$ cat config.mk
export PLATFORM = asap7
export DESIGN_NAME = sort_input_ctrl
export DESIGN_NICKNAME = d
export VERILOG_FILES = /design/src/rtl/sort_pkg.sv /design/src/rtl/sort_input_ctrl.sv
export SDC_FILE = /design/constraint.sdc
export NUM_CORES = 1
export LEC_CHECK = 0
export ABC_CLOCK_PERIOD_IN_PS = 200
export BUFFER_PORTS_ARGS = -buffer_cell BUFx4_ASAP7_75t_R
export CAP_MARGIN = 40
export CORE_MARGIN = 1
export CORE_UTILIZATION = 25
export CORNER = BC
export CTS_CLUSTER_DIAMETER = 50
export DETAILED_ROUTE_END_ITERATION = 10
export SKIP_LAST_GASP = 1
export SYNTH_ARGS = -nofsm -noshare
export SYNTH_HDL_FRONTEND = slang
export SYNTH_SLANG_ARGS = --single-unit
$ cat constraint.sdc
# times in ps, capacitances in fF
create_clock -name clk_i -period 200 [get_ports clk_i]
set_clock_uncertainty 20 [all_clocks]
set_input_delay 10 -clock clk_i [delete_from_list [all_inputs] [get_ports clk_i]]
set_output_delay 10 -clock clk_i [all_outputs]
set_load 1 [all_outputs]
$ cat src/rtl/sort_pkg.sv
// rtl/sort_pkg.sv - shared sorter types and default widths
// Purpose: default address/data widths and the input-stage state encoding,
//   shared by the input stage and the sort control FSM.
// Ports: none (package).
package sort_pkg;

  localparam int SORT_AWIDTH = 4;
  localparam int SORT_DWIDTH = 8;

  typedef enum logic [1:0] {
    IDLE_S = 2'd0,
    RECV_S = 2'd1,
    WAIT_S = 2'd2,
    DROP_S = 2'd3
  } in_state_t;

endpackage

$ cat src/rtl/sort_input_ctrl.sv
// rtl/sort_input_ctrl.sv - sorter input stage: packet sink to sort RAM writer
// Purpose: accepts one packet per sort job, writes its words to RAM
//   addresses 0..N-1 and hands the job to the control FSM through the
//   falling edge of wren_o, with cntr_o = N-1. Holds off packets while the
//   sorter is busy, truncates oversize packets and flags framing errors.
// Ports:
//   clk_i, rst_i          clock, async active-high reset
//   snk_*_i / snk_ready_o packet sink (data, sop, eop, valid / ready)
//   busy_i                sorter busy from the control FSM
//   mem_we_o/addr_o/data_o RAM write port (one cycle behind the transfer)
//   wren_o                high while the packet is written
//   cntr_o                index of the last written word
//   err_o                 one-cycle framing/truncation error pulse
module sort_input_ctrl
  import sort_pkg::*;
#(
  parameter int AWIDTH = SORT_AWIDTH,
  parameter int DWIDTH = SORT_DWIDTH
) (
  input  logic              clk_i,
  input  logic              rst_i,
  input  logic [DWIDTH-1:0] snk_data_i,
  input  logic              snk_sop_i,
  input  logic              snk_eop_i,
  input  logic              snk_valid_i,
  output logic              snk_ready_o,
  input  logic              busy_i,
  output logic              mem_we_o,
  output logic [AWIDTH-1:0] mem_addr_o,
  output logic [DWIDTH-1:0] mem_data_o,
  output logic              wren_o,
  output logic [AWIDTH-1:0] cntr_o,
  output logic              err_o
);

  // One more bit than the address so the "RAM full" compare cannot wrap.
  localparam logic [AWIDTH:0] MAX_WORDS = {1'b1, {AWIDTH{1'b0}}};

  in_state_t         state_q, state_d;
  logic [AWIDTH:0]   wr_ptr_q, wr_ptr_d;
  logic              trunc_q, trunc_d;
  logic              we_q, we_d;
  logic [AWIDTH-1:0] addr_q, addr_d;
  logic [DWIDTH-1:0] data_q, data_d;
  logic              wren_q, wren_d;
  logic [AWIDTH-1:0] cntr_q, cntr_d;
  logic              err_q, err_d;
  logic              xfer;
  logic              start_pkt;

  // Ready is gated by reset so it reads 0 while reset is held.
  always_comb begin
    snk_ready_o = 1'b0;
    if (!rst_i) begin
      case (state_q)
        IDLE_S:  snk_ready_o = ~busy_i;
        RECV_S:  snk_ready_o = 1'b1;
        DROP_S:  snk_ready_o = 1'b1;
        default: snk_ready_o = 1'b0;
      endcase
    end
  end

  assign xfer = snk_valid_i & snk_ready_o;

  always_comb begin
    state_d   = state_q;
    wr_ptr_d  = wr_ptr_q;
    trunc_d   = trunc_q;
    we_d      = 1'b0;
    addr_d    = addr_q;
    data_d    = data_q;
    cntr_d    = cntr_q;
    err_d     = 1'b0;
    start_pkt = 1'b0;

    case (state_q)
      IDLE_S: begin
        if (xfer) begin
          if (snk_sop_i) start_pkt = 1'b1;
          else           err_d     = 1'b1;
        end
      end
      RECV_S: begin
        if (xfer) begin
          if (snk_sop_i) begin
            // New packet header mid-packet: restart from address 0.
            err_d     = 1'b1;
            start_pkt = 1'b1;
          end else if (wr_ptr_q == MAX_WORDS) begin
            // RAM full: close the job with what fits, discard the rest.
            err_d   = 1'b1;
            cntr_d  = '1;
            trunc_d = 1'b1;
            state_d = snk_eop_i ? WAIT_S : DROP_S;
          end else begin
            we_d     = 1'b1;
            addr_d   = wr_ptr_q[AWIDTH-1:0];
            data_d   = snk_data_i;
            wr_ptr_d = wr_ptr_q + (AWIDTH+1)'(1);
            if (snk_eop_i) begin
              cntr_d  = wr_ptr_q[AWIDTH-1:0];
              state_d = WAIT_S;
            end
          end
        end
      end
      DROP_S: begin
        if (xfer && snk_eop_i) begin
          state_d = trunc_q ? WAIT_S : IDLE_S;
          trunc_d = 1'b0;
        end
      end
      WAIT_S: begin
        if (busy_i) state_d = IDLE_S;
      end
      default: state_d = IDLE_S;
    endcase

    if (start_pkt) begin
      we_d     = 1'b1;
      addr_d   = '0;
      data_d   = snk_data_i;
      wr_ptr_d = (AWIDTH+1)'(1);
      trunc_d  = 1'b0;
      if (snk_eop_i) begin
        cntr_d  = '0;
        state_d = WAIT_S;
      end else begin
        state_d = RECV_S;
      end
    end
  end

  // wren covers every cycle a packet word is being written, so it falls
  // together with the last RAM write (a single-word packet gives one cycle).
  assign wren_d = we_d | (state_d == RECV_S);

  always_ff @(posedge clk_i or posedge rst_i) begin
    if (rst_i) begin
      state_q  <= IDLE_S;
      wr_ptr_q <= '0;
      trunc_q  <= 1'b0;
      we_q     <= 1'b0;
      addr_q   <= '0;
      data_q   <= '0;
      wren_q   <= 1'b0;
      cntr_q   <= '0;
      err_q    <= 1'b0;
    end else begin
      state_q  <= state_d;
      wr_ptr_q <= wr_ptr_d;
      trunc_q  <= trunc_d;
      we_q     <= we_d;
      addr_q   <= addr_d;
      data_q   <= data_d;
      wren_q   <= wren_d;
      cntr_q   <= cntr_d;
      err_q    <= err_d;
    end
  end

  assign mem_we_o   = we_q;
  assign mem_addr_o = addr_q;
  assign mem_data_o = data_q;
  assign wren_o     = wren_q;
  assign cntr_o     = cntr_q;
  assign err_o      = err_q;

endmodule
==> flow_summary.json, run 1 <==
{
  "synth-compound-area-share_pct": 27.6,
  "drv_slew": 0,
  "chipHeight_um": 11.4,
  "slowest_stage": "DFFASRHQNx1",
  "grt_start_max_net_pins": 30,
  "maxClockFrequency_mhz": 5140,
  "fin_nets": 282,
  "cp.arrival_ps": 215,
  "synth_cell_types": 30,
  "path_class": "flip-flop to flip-flop",
  "start_util_pct": 25.8,
  "first_global_vias": 1720,
  "ys_seq_area_share_pct": 46.2,
  "seqCellArea_sq_um": 10.2,
  "ant_nets": 0,
  "multi_input_area_sq_um": 9.65,
  "synth_xor_area_share_pct": 0,
  "path_clk_slew_ps": 36,
  "end_kind": "flip-flop",
  "viasPerCell": 5.39,
  "avgSynthCellArea_sq_um": 0.146,
  "p_leak_nw": 16.5,
  "numCtsBuffers": 3,
  "finalHoldViolations": 0,
  "grt_pass1_wl_um": 800,
  "hold_ws_ps": 1.02,
  "grt.overflow.total": 0,
  "wl_per_cell_um": 1.42,
  "syn_inst": 152,
  "required_ps": 221,
  "die_area_sq_um": 130,
  "fin_tns_setup_ps": 0,
  "synth_commonest_cells": "INVx1, DFFASRHQNx1, OA211x2",
  "rows": 34,
  "power.total_mw": 0.848,
  "drt_wl_total_um": 475,
  "yosys_warnings": 1,
  "synthAdderAreaFrac_pct": 0,
  "die_w_um": 11.4,
  "ios": 34,
  "fill_cells": 425,
  "synthArstFlopShare_pct": 100,
  "setup_viol_count_final": 0,
  "yosysMostFrequentCell": "INVx1",
  "period_share_pct": 97.3,
  "maxCapViolCount": 0,
  "hold_class": "input pin to flip-flop",
  "dr.pass1.iters": 2,
  "min_period_ps": 195,
  "cts_tree": "done",
  "slowest_delay_ps": 53,
  "max_slew_margin_pct": 79.7,
  "synth_top_cell_area_share_pct": 46.2,
  "synthSimpleGateAreaFrac_pct": 14.8,
  "path_buf_inv": 1,
  "synth_comb_area_leader": "compound AO/OA/AOI/OAI gates",
  "root_buffer": "BUFx2",
  "crit_family": "compound AO/OA/AOI/OAI gates",
  "cts_num_sinks": 27,
  "portBuffers": 33,
  "clk-insertion-delay-late_ps": 39,
  "synthesis.area_sq_um": 22.1,
  "syn2layout_area_growth_pct": 48.8,
  "hpwl_um": 343,
  "outcome": "completed",
  "fin_util_pct": 38.4,
  "yosysTopAreaCell": "DFFASRHQNx1",
  "vias": 1806,
  "p_per_area_mw_per_mm2": 25700,
  "drt_iter0_drc": 43,
  "tightest_slew_ps": 65.1,
  "ys_seq_elements": 27,
  "coreArea_sq_um": 85.8,
  "synthTopCellsByArea": "DFFASRHQNx1, INVx1, OA211x2, OA31x2, OA21x2",
  "irDropWorstVdd_v": 0.00538,
  "h-tree-depth": 1,
  "cts_buffer_depth": 2,
  "rsz0062_at_grt": "no",
  "num_antenna_cells": 0,
  "startpoint_type": "flip-flop",
  "ys.flop_type": "DFFASRHQNx1",
  "crit_chain": "BUFx6f > NAND2x2 > OR4x1 > OA211x2 > AO21x1",
  "drc_errors": 0,
  "gp_congestion": 0.533,
  "path_max_fanout": 8,
  "drive_above_1_share_pct": 52.1,
  "track_usage_pct": 4.58
}
-- placed cells by master (no fill, tap or decap), types with 3 or more instances in the layout --
| cell | n |
|---|---|
| OA211x2 | 10 |
| OA21x2 | 8 |
| INVx1 | 29 |
| BUFx2 | 44 |
| AND5x1 | 4 |
| AO21x2 | 7 |
| NAND2x1 | 5 |
| AOI221x1 | 3 |
| AND4x1 | 3 |
| NOR2x1 | 5 |
| AND2x2 | 4 |
| BUFx4 | 33 |
| BUFx6f | 3 |
| OAI22x1 | 3 |
| BUFx3 | 16 |
| OR2x2 | 4 |
| OA31x2 | 4 |
| DFFASRHQNx1 | 27 |
| TIEHIx1 | 27 |
| OAI21x1 | 5 |
| AO21x1 | 7 |
-- per-layer routing --
metal / GRT usage, % / routed length, um
M6: 0 / 0
M3: 9.25 / 234
M7: 0 / 0
M5: 1.46 / 16
M4: 1.71 / 41
M2: 9.90 / 182
-- per-stage QoR --
stage                     cell area, sq um  cells  worst slack, ps
after global placement                29.0    284            -7.10
after global routing                  32.9    335             1.53
after floorplan                       23.3    178             2.79
final                                 32.9    335             5.32
after CTS                             32.6    332             3.40
after detailed placement              29.0    284            -8.81
-- what timing repair did --
action | 4_1_cts | 5_1_grt
endpoints found under the hold margin | 45 | 0
setup endpoints to repair | 12 | 7
setup buffers | 1 | 3
hold buffers | 41 | 0
resized for setup | 0 | 1
gates cloned | 2 | 0
pin swaps | 1 | 2
-- tightest hold or removal path, cell delays in order --
cell,delay (ps)
BUFx2,10
BUFx4,18
OR4x1,22
OAI21x1,15
-- cells by family after synthesis --
| logic type | after synthesis |
|---|---|
| DFF | 27 |
| and+or+nand+nor | 34 |
| other | 1 |
| AOI/OAI and AO/OA | 49 |
| buffers and inverters | 41 |
-- power by group --
part / internal (mW) / switching [mW]
sequential: 0.268 / 0.0373
clock: 0.0243 / 0.0658
combinational: 0.271 / 0.182
total: 0.563 / 0.285
-- final timing paths --
path | end | cells after the start | slack, ps | from
setup / recovery | mem_data_o[7] | 5 | 5 | state_q[1]
hold / removal | mem_we_o | 4 | 1 | rst_i
setup reg to reg | mem_data_o[7] | 5 | 5 | state_q[1]
hold reg to reg | mem_addr_o[3] | 1 | 19 | mem_addr_o[3]
max in group asynchronous | mem_addr_o[3] | 5 | 134 | rst_i
min in group asynchronous | state_q[1] | 5 | 4 | rst_i
-- cell type report --
type / instances / share of cell area (%)
Sequential cell: 27 / 31.1
Multi-Input combinational cell: 85 / 29.3
Timing Repair Buffer: 93 / 24.9
Tap cell: 68 / 6.02
Inverter: 31 / 4.21
Tie cell: 27 / 3.59
Clock buffer: 3 / 0.664
Clock inverter: 1 / 0.266
-- sequential cells by signal, summed over array words and instances (netlist names), 2 cells and up --
name        count
mem_addr_o      4
state_q         2
mem_data_o      8
wr_ptr_q        5
cntr_o          4
No activity file was read; power rests on OpenSTA's default activity.
==> inputs of run 2 (changes only) <==
ABC_CLOCK_PERIOD_IN_PS = 199   (was 200)
clock period = 199 ps   (was 200 ps; I/O delays follow)
==> run 2 against run 1 <==
  * Utilization rose by 0.15 points
  * Combinational power rose by 0.9%
  * Non-clock buffer count rose by 2
  * Largest cell class unchanged
  * Critical path depth did not move
  * Flip-flop and latch count did not move
  * Largest power group unchanged
  * Register-to-register slack improved by 2 ps
  * First-iteration DRC count fell by 53%
  * Count of clock-buffer cells in the layout did not move
==> flow_summary.json, run 2 (synthesized netlist as in run 1, its figures left out) <==
{
  "drt_wl_total_um": 507,
  "portBuffers": 33,
  "crit_chain": "INVx2 > BUFx3 > OA21x2 > NOR2x1 > BUFx4",
  "maxCapViolCount": 0,
  "drv_slew": 0,
  "gp_congestion": 0.550,
  "mostFrequentLayoutCell": "BUFx2",
  "irDropWorstVdd_v": 0.00494,
  "fin_nets": 284,
  "r2r_start": "state_q[1]",
  "finalHoldViolations": 0,
  "drive_above_1_share_pct": 52.8,
  "dr.pass1.iters": 4,
  "final_cell_mix": "BUFx2, BUFx4, INVx1",
  "cts_buffer_depth": 2,
  "slowest_stage": "DFFASRHQNx1",
  "path_buf_inv": 3,
  "coreArea_sq_um": 85.8,
  "timing.rr.end": "state_q[0]",
  "grt.overflow.total": 0,
  "cts_num_sinks": 27,
  "path_class": "flip-flop to primary output",
  "ant_nets": 0,
  "largest_reg_flops": 8,
  "path_clk_slew_ps": 36,
  "path_max_fanout": 5,
  "p_leak_nw": 16.8,
  "root_buffer": "BUFx2",
  "num_antenna_cells": 0,
  "maxClockFrequency_mhz": 5110,
  "rrSetupSlack_ps": 7,
  "drt_iter0_drc": 20,
  "h-tree-depth": 1,
  "vias": 1853,
  "min_period_ps": 196,
  "first_global_vias": 1787,
  "place_area_sq_um": 29.2,
  "slowest_delay_ps": 54,
  "startpoint_type": "flip-flop",
  "cts_tree": "done",
  "start_util_pct": 25.8,
  "max_slew_margin_pct": 79.1,
  "outcome": "completed",
  "rr_worst_depth": 6,
  "drc_errors": 0,
  "hold_class": "input pin to flip-flop",
  "track_usage_pct": 4.90,
  "final_area_sq_um": 33.1,
  "fin_tns_setup_ps": 0,
  "rows": 34,
  "die_area_sq_um": 130,
  "tightest_slew_ps": 66.9,
  "hpwl_um": 344,
  "rsz0062_at_grt": "yes",
  "numCtsBuffers": 3,
  "p_per_area_mw_per_mm2": 25900,
  "setup_viol_count_final": 0,
  "viasPerCell": 5.50,
  "die_w_um": 11.4,
  "syn2layout_area_growth_pct": 49.4,
  "chipHeight_um": 11.4,
  "worstHoldStart": "snk_data_i[7]",
  "hold_depth": 5,
  "power.total_mw": 0.855,
  "clk-insertion-delay-late_ps": 39,
  "period_share_pct": 98.3,
  "grt_pass1_wl_um": 848,
  "required_ps": 169,
  "wl_per_cell_um": 1.50,
  "min_to": "mem_data_o[7]",
  "cp.arrival_ps": 166,
  "crit_family": "flip-flops",
  "end_kind": "primary output",
  "ios": 34,
  "grt_start_max_net_pins": 30,
  "fin_util_pct": 38.6
}
==> run 2: what timing repair did <==
action / 4_1_cts / 5_1_grt
gates cloned: 2 / 0
hold buffers: 41 / 0
pin swaps: 1 / 2
setup buffers: 1 / 2
gates resized for setup: 0 / 1
hold endpoints to repair: 46 / 0
endpoints found under the setup margin: 9 / 5
==> run 2: worst max-delay path by stage <==
stage	cells past startpoint	from	slack (ps)	endpoint
2_1_floorplan	6	state_q[0]	2	mem_data_o[0]
3_3_place_gp	5	state_q[1]	-6	mem_data_o[1]
3_5_place_dp	5	state_q[1]	-9	mem_data_o[0]
4_1_cts	5	state_q[1]	2	snk_ready_o
5_1_grt	5	state_q[1]	-3	snk_ready_o
6_report	5	state_q[1]	3	snk_ready_o
==> run 2: metal layers <==
layer  global-route usage, %  up-vias  routed length, um
M1                         -      729                  -
M2                      10.8     1005                198
M3                      9.80       98                251
M4                      1.56       21                 39
M5                      1.68        0                 19
M6                         0        0                  0
M7                         0        -                  0
==> run 2: stage by stage <==
step | hold WS, ps | instances | setup slack [ps]
2_1_floorplan | -7.13 | 178 | 1.79
3_3_place_gp | 10.2 | 287 | -5.92
3_5_place_dp | 10.4 | 287 | -8.63
4_1_cts | 0.377 | 335 | 2.21
5_1_grt | 0.770 | 337 | -2.76
6_report | 1.05 | 337 | 3.35
==> run 2: where the power goes <==
group / switching [mW] / leakage [nW] / internal [mW]
sequential: 0.0371 / 2.97 / 0.269
combinational: 0.184 / 13.6 / 0.273
clock: 0.0676 / 0.196 / 0.0245
==> run 2: worst min-delay path, delay by kind of cell <==
| kind | cells | cell delay, ps |
|---|---|---|
| buf+inv | 4 | 52 |
| compound gates | 1 | 14 |
==> run 2: layout make-up <==
cell class,count,area [sq um]
Clock buffer,3,0.219
Tap cell,68,1.98
Multi-Input combinational cell,85,9.61
Timing Repair Buffer,95,8.37
Sequential cell,27,10.2
Tie cell,27,1.18
Inverter,31,1.39
Fill cell,429,52.7
Clock inverter,1,0.0875
==> inputs of run 3 (changes only) <==
ABC_CLOCK_PERIOD_IN_PS = 230   (was 199)
clock period = 230 ps   (was 199 ps; I/O delays follow)
==> run 3 against run 2 <==
  * Final cell count fell by 4.5%
  * Critical path depth down 1
  * Register-to-register slack hardly changed
  * Utilization decreased by 1.5 points
==> flow_summary.json, run 3 (synthesized netlist as in run 1, its figures left out) <==
{
  "outcome": "completed",
  "dp_cells": 277,
  "largest_reg_flops": 8,
  "dr.pass1.iters": 3,
  "grt.busiest_layer": "M2",
  "portBuffers": 33,
  "numCtsBuffers": 3,
  "min_period_ps": 222,
  "cts_num_sinks": 27,
  "fin_nets": 269,
  "maxCapViolCount": 0,
  "start_util_pct": 25.8,
  "grt.overflow.total": 0,
  "cts_resized": 0,
  "grt_pass1_wl_um": 774,
  "hold_class": "input pin to flip-flop",
  "grt_start_max_net_pins": 20,
  "irDropWorstVdd_v": 0.00421,
  "root_buffer": "BUFx2",
  "die_area_sq_um": 130,
  "drt_iter0_drc": 32,
  "setup_viol_count_final": 0,
  "maxClockFrequency_mhz": 4510,
  "p_leak_nw": 15.5,
  "ios": 34,
  "wl_m4_um": 39,
  "wl_m2_um": 178,
  "syn2layout_area_growth_pct": 43.7,
  "setup_ws_ps": 8.38,
  "grt_use_m2_pct": 9.60,
  "coreArea_sq_um": 85.8,
  "drv_slew": 0,
  "grt_use_m4_pct": 1.68,
  "final_cells": 322,
  "p_per_area_mw_per_mm2": 23300,
  "rsz0062_at_grt": "no",
  "period_share_pct": 96.4,
  "vias": 1716,
  "tightest_slew_ps": 77.7,
  "gp_congestion": 0.528,
  "path_max_fanout": 16,
  "cp.arrival_ps": 228,
  "crit_family": "simple AND/OR/NAND/NOR gates",
  "wl_per_cell_um": 1.43,
  "rrSetupSlack_ps": 8,
  "drt_wl_total_um": 462,
  "viasPerCell": 5.33,
  "finalHoldViolations": 0,
  "path_buf_inv": 0,
  "chipHeight_um": 11.4,
  "end_kind": "flip-flop",
  "max_slew_margin_pct": 75.7,
  "h-tree-depth": 1,
  "clk-insertion-delay-late_ps": 38,
  "wl_m3_um": 225,
  "rows": 34,
  "drc_errors": 0,
  "num_antenna_cells": 0,
  "hpwl_um": 336,
  "crit_chain": "AND2x2 > OR4x2 > OAI21x1 > AO21x2",
  "slowest_stage": "DFFASRHQNx1",
  "startpoint_type": "flip-flop",
  "path_class": "flip-flop to flip-flop",
  "fin_util_pct": 37.1,
  "path_clk_slew_ps": 32,
  "place_area_sq_um": 28.3,
  "final_area_sq_um": 31.8,
  "cts_buffer_depth": 2,
  "fin_tns_setup_ps": 0,
  "dpl_worst_slack_ps": 10.8,
  "cts_tree": "done",
  "drive_above_1_share_pct": 50.4,
  "ant_nets": 0,
  "track_usage_pct": 4.49,
  "required_ps": 236,
  "first_global_vias": 1706,
  "slowest_delay_ps": 57,
  "final_cell_mix": "BUFx2, BUFx4, INVx1",
  "mostFrequentLayoutCell": "BUFx2",
  "gr-usage-m3_pct": 8.97,
  "die_w_um": 11.4
}
[run 3: repair_timing]
item | 4_1_cts | 5_1_grt
hold endpoints to repair | 45 | 0
endpoints found under the setup margin | 0 | 5
hold buffers | 39 | 0
setup buffers | 0 | 2
[run 3: power breakdown]
part           switching [mW]  total [mW]  internal, mW
Combinational           0.153       0.375         0.222
Sequential             0.0314       0.264         0.233
Clock                  0.0535       0.101        0.0476
[run 3: area by class of cell]
cell class	instances	area (sq um)
Inverter	31	1.39
Tap cell	68	1.98
Multi-Input combinational cell	83	9.37
Clock buffer	4	0.452
Fill cell	432	53.9
Tie cell	27	1.18
Sequential cell	27	10.2
Timing Repair Buffer	82	7.20
[run 3: final timing paths]
check / start / end / depth (start not counted)
max: state_q[0] / mem_data_o[1] / 4
min: snk_sop_i / state_q[1] / 5
max reg2reg: state_q[0] / mem_data_o[1] / 4
min reg2reg: mem_addr_o[3] / mem_addr_o[3] / 1
max in group asynchronous: rst_i / mem_data_o[5] / 6
min in group asynchronous: rst_i / mem_addr_o[1] / 6
[run 3: per-stage QoR]
step | hold WS, ps | total power [mW]
floorplan | -5.58 | 0.504
global route | 2.10 | 0.768
detailed placement | 9.72 | 0.622
finish | 2.13 | 0.740
CTS | 0.148 | 0.739
global placement | 9.80 | 0.621
[run 3: worst register-to-register path: stages, from the launching register on]
cell         delay (ps)
DFFASRHQNx1          57
AND2x2               22
OR4x2                48
OAI21x1              35
AO21x2               28
[run 3: per-layer routing]
metal | share of wire (%) | vias to the layer above
M3 | 49 | 94
M7 | 0 | -
M6 | 0 | 0
M1 | - | 694
M5 | 4.1 | 0
M4 | 8.4 | 22
M2 | 39 | 906
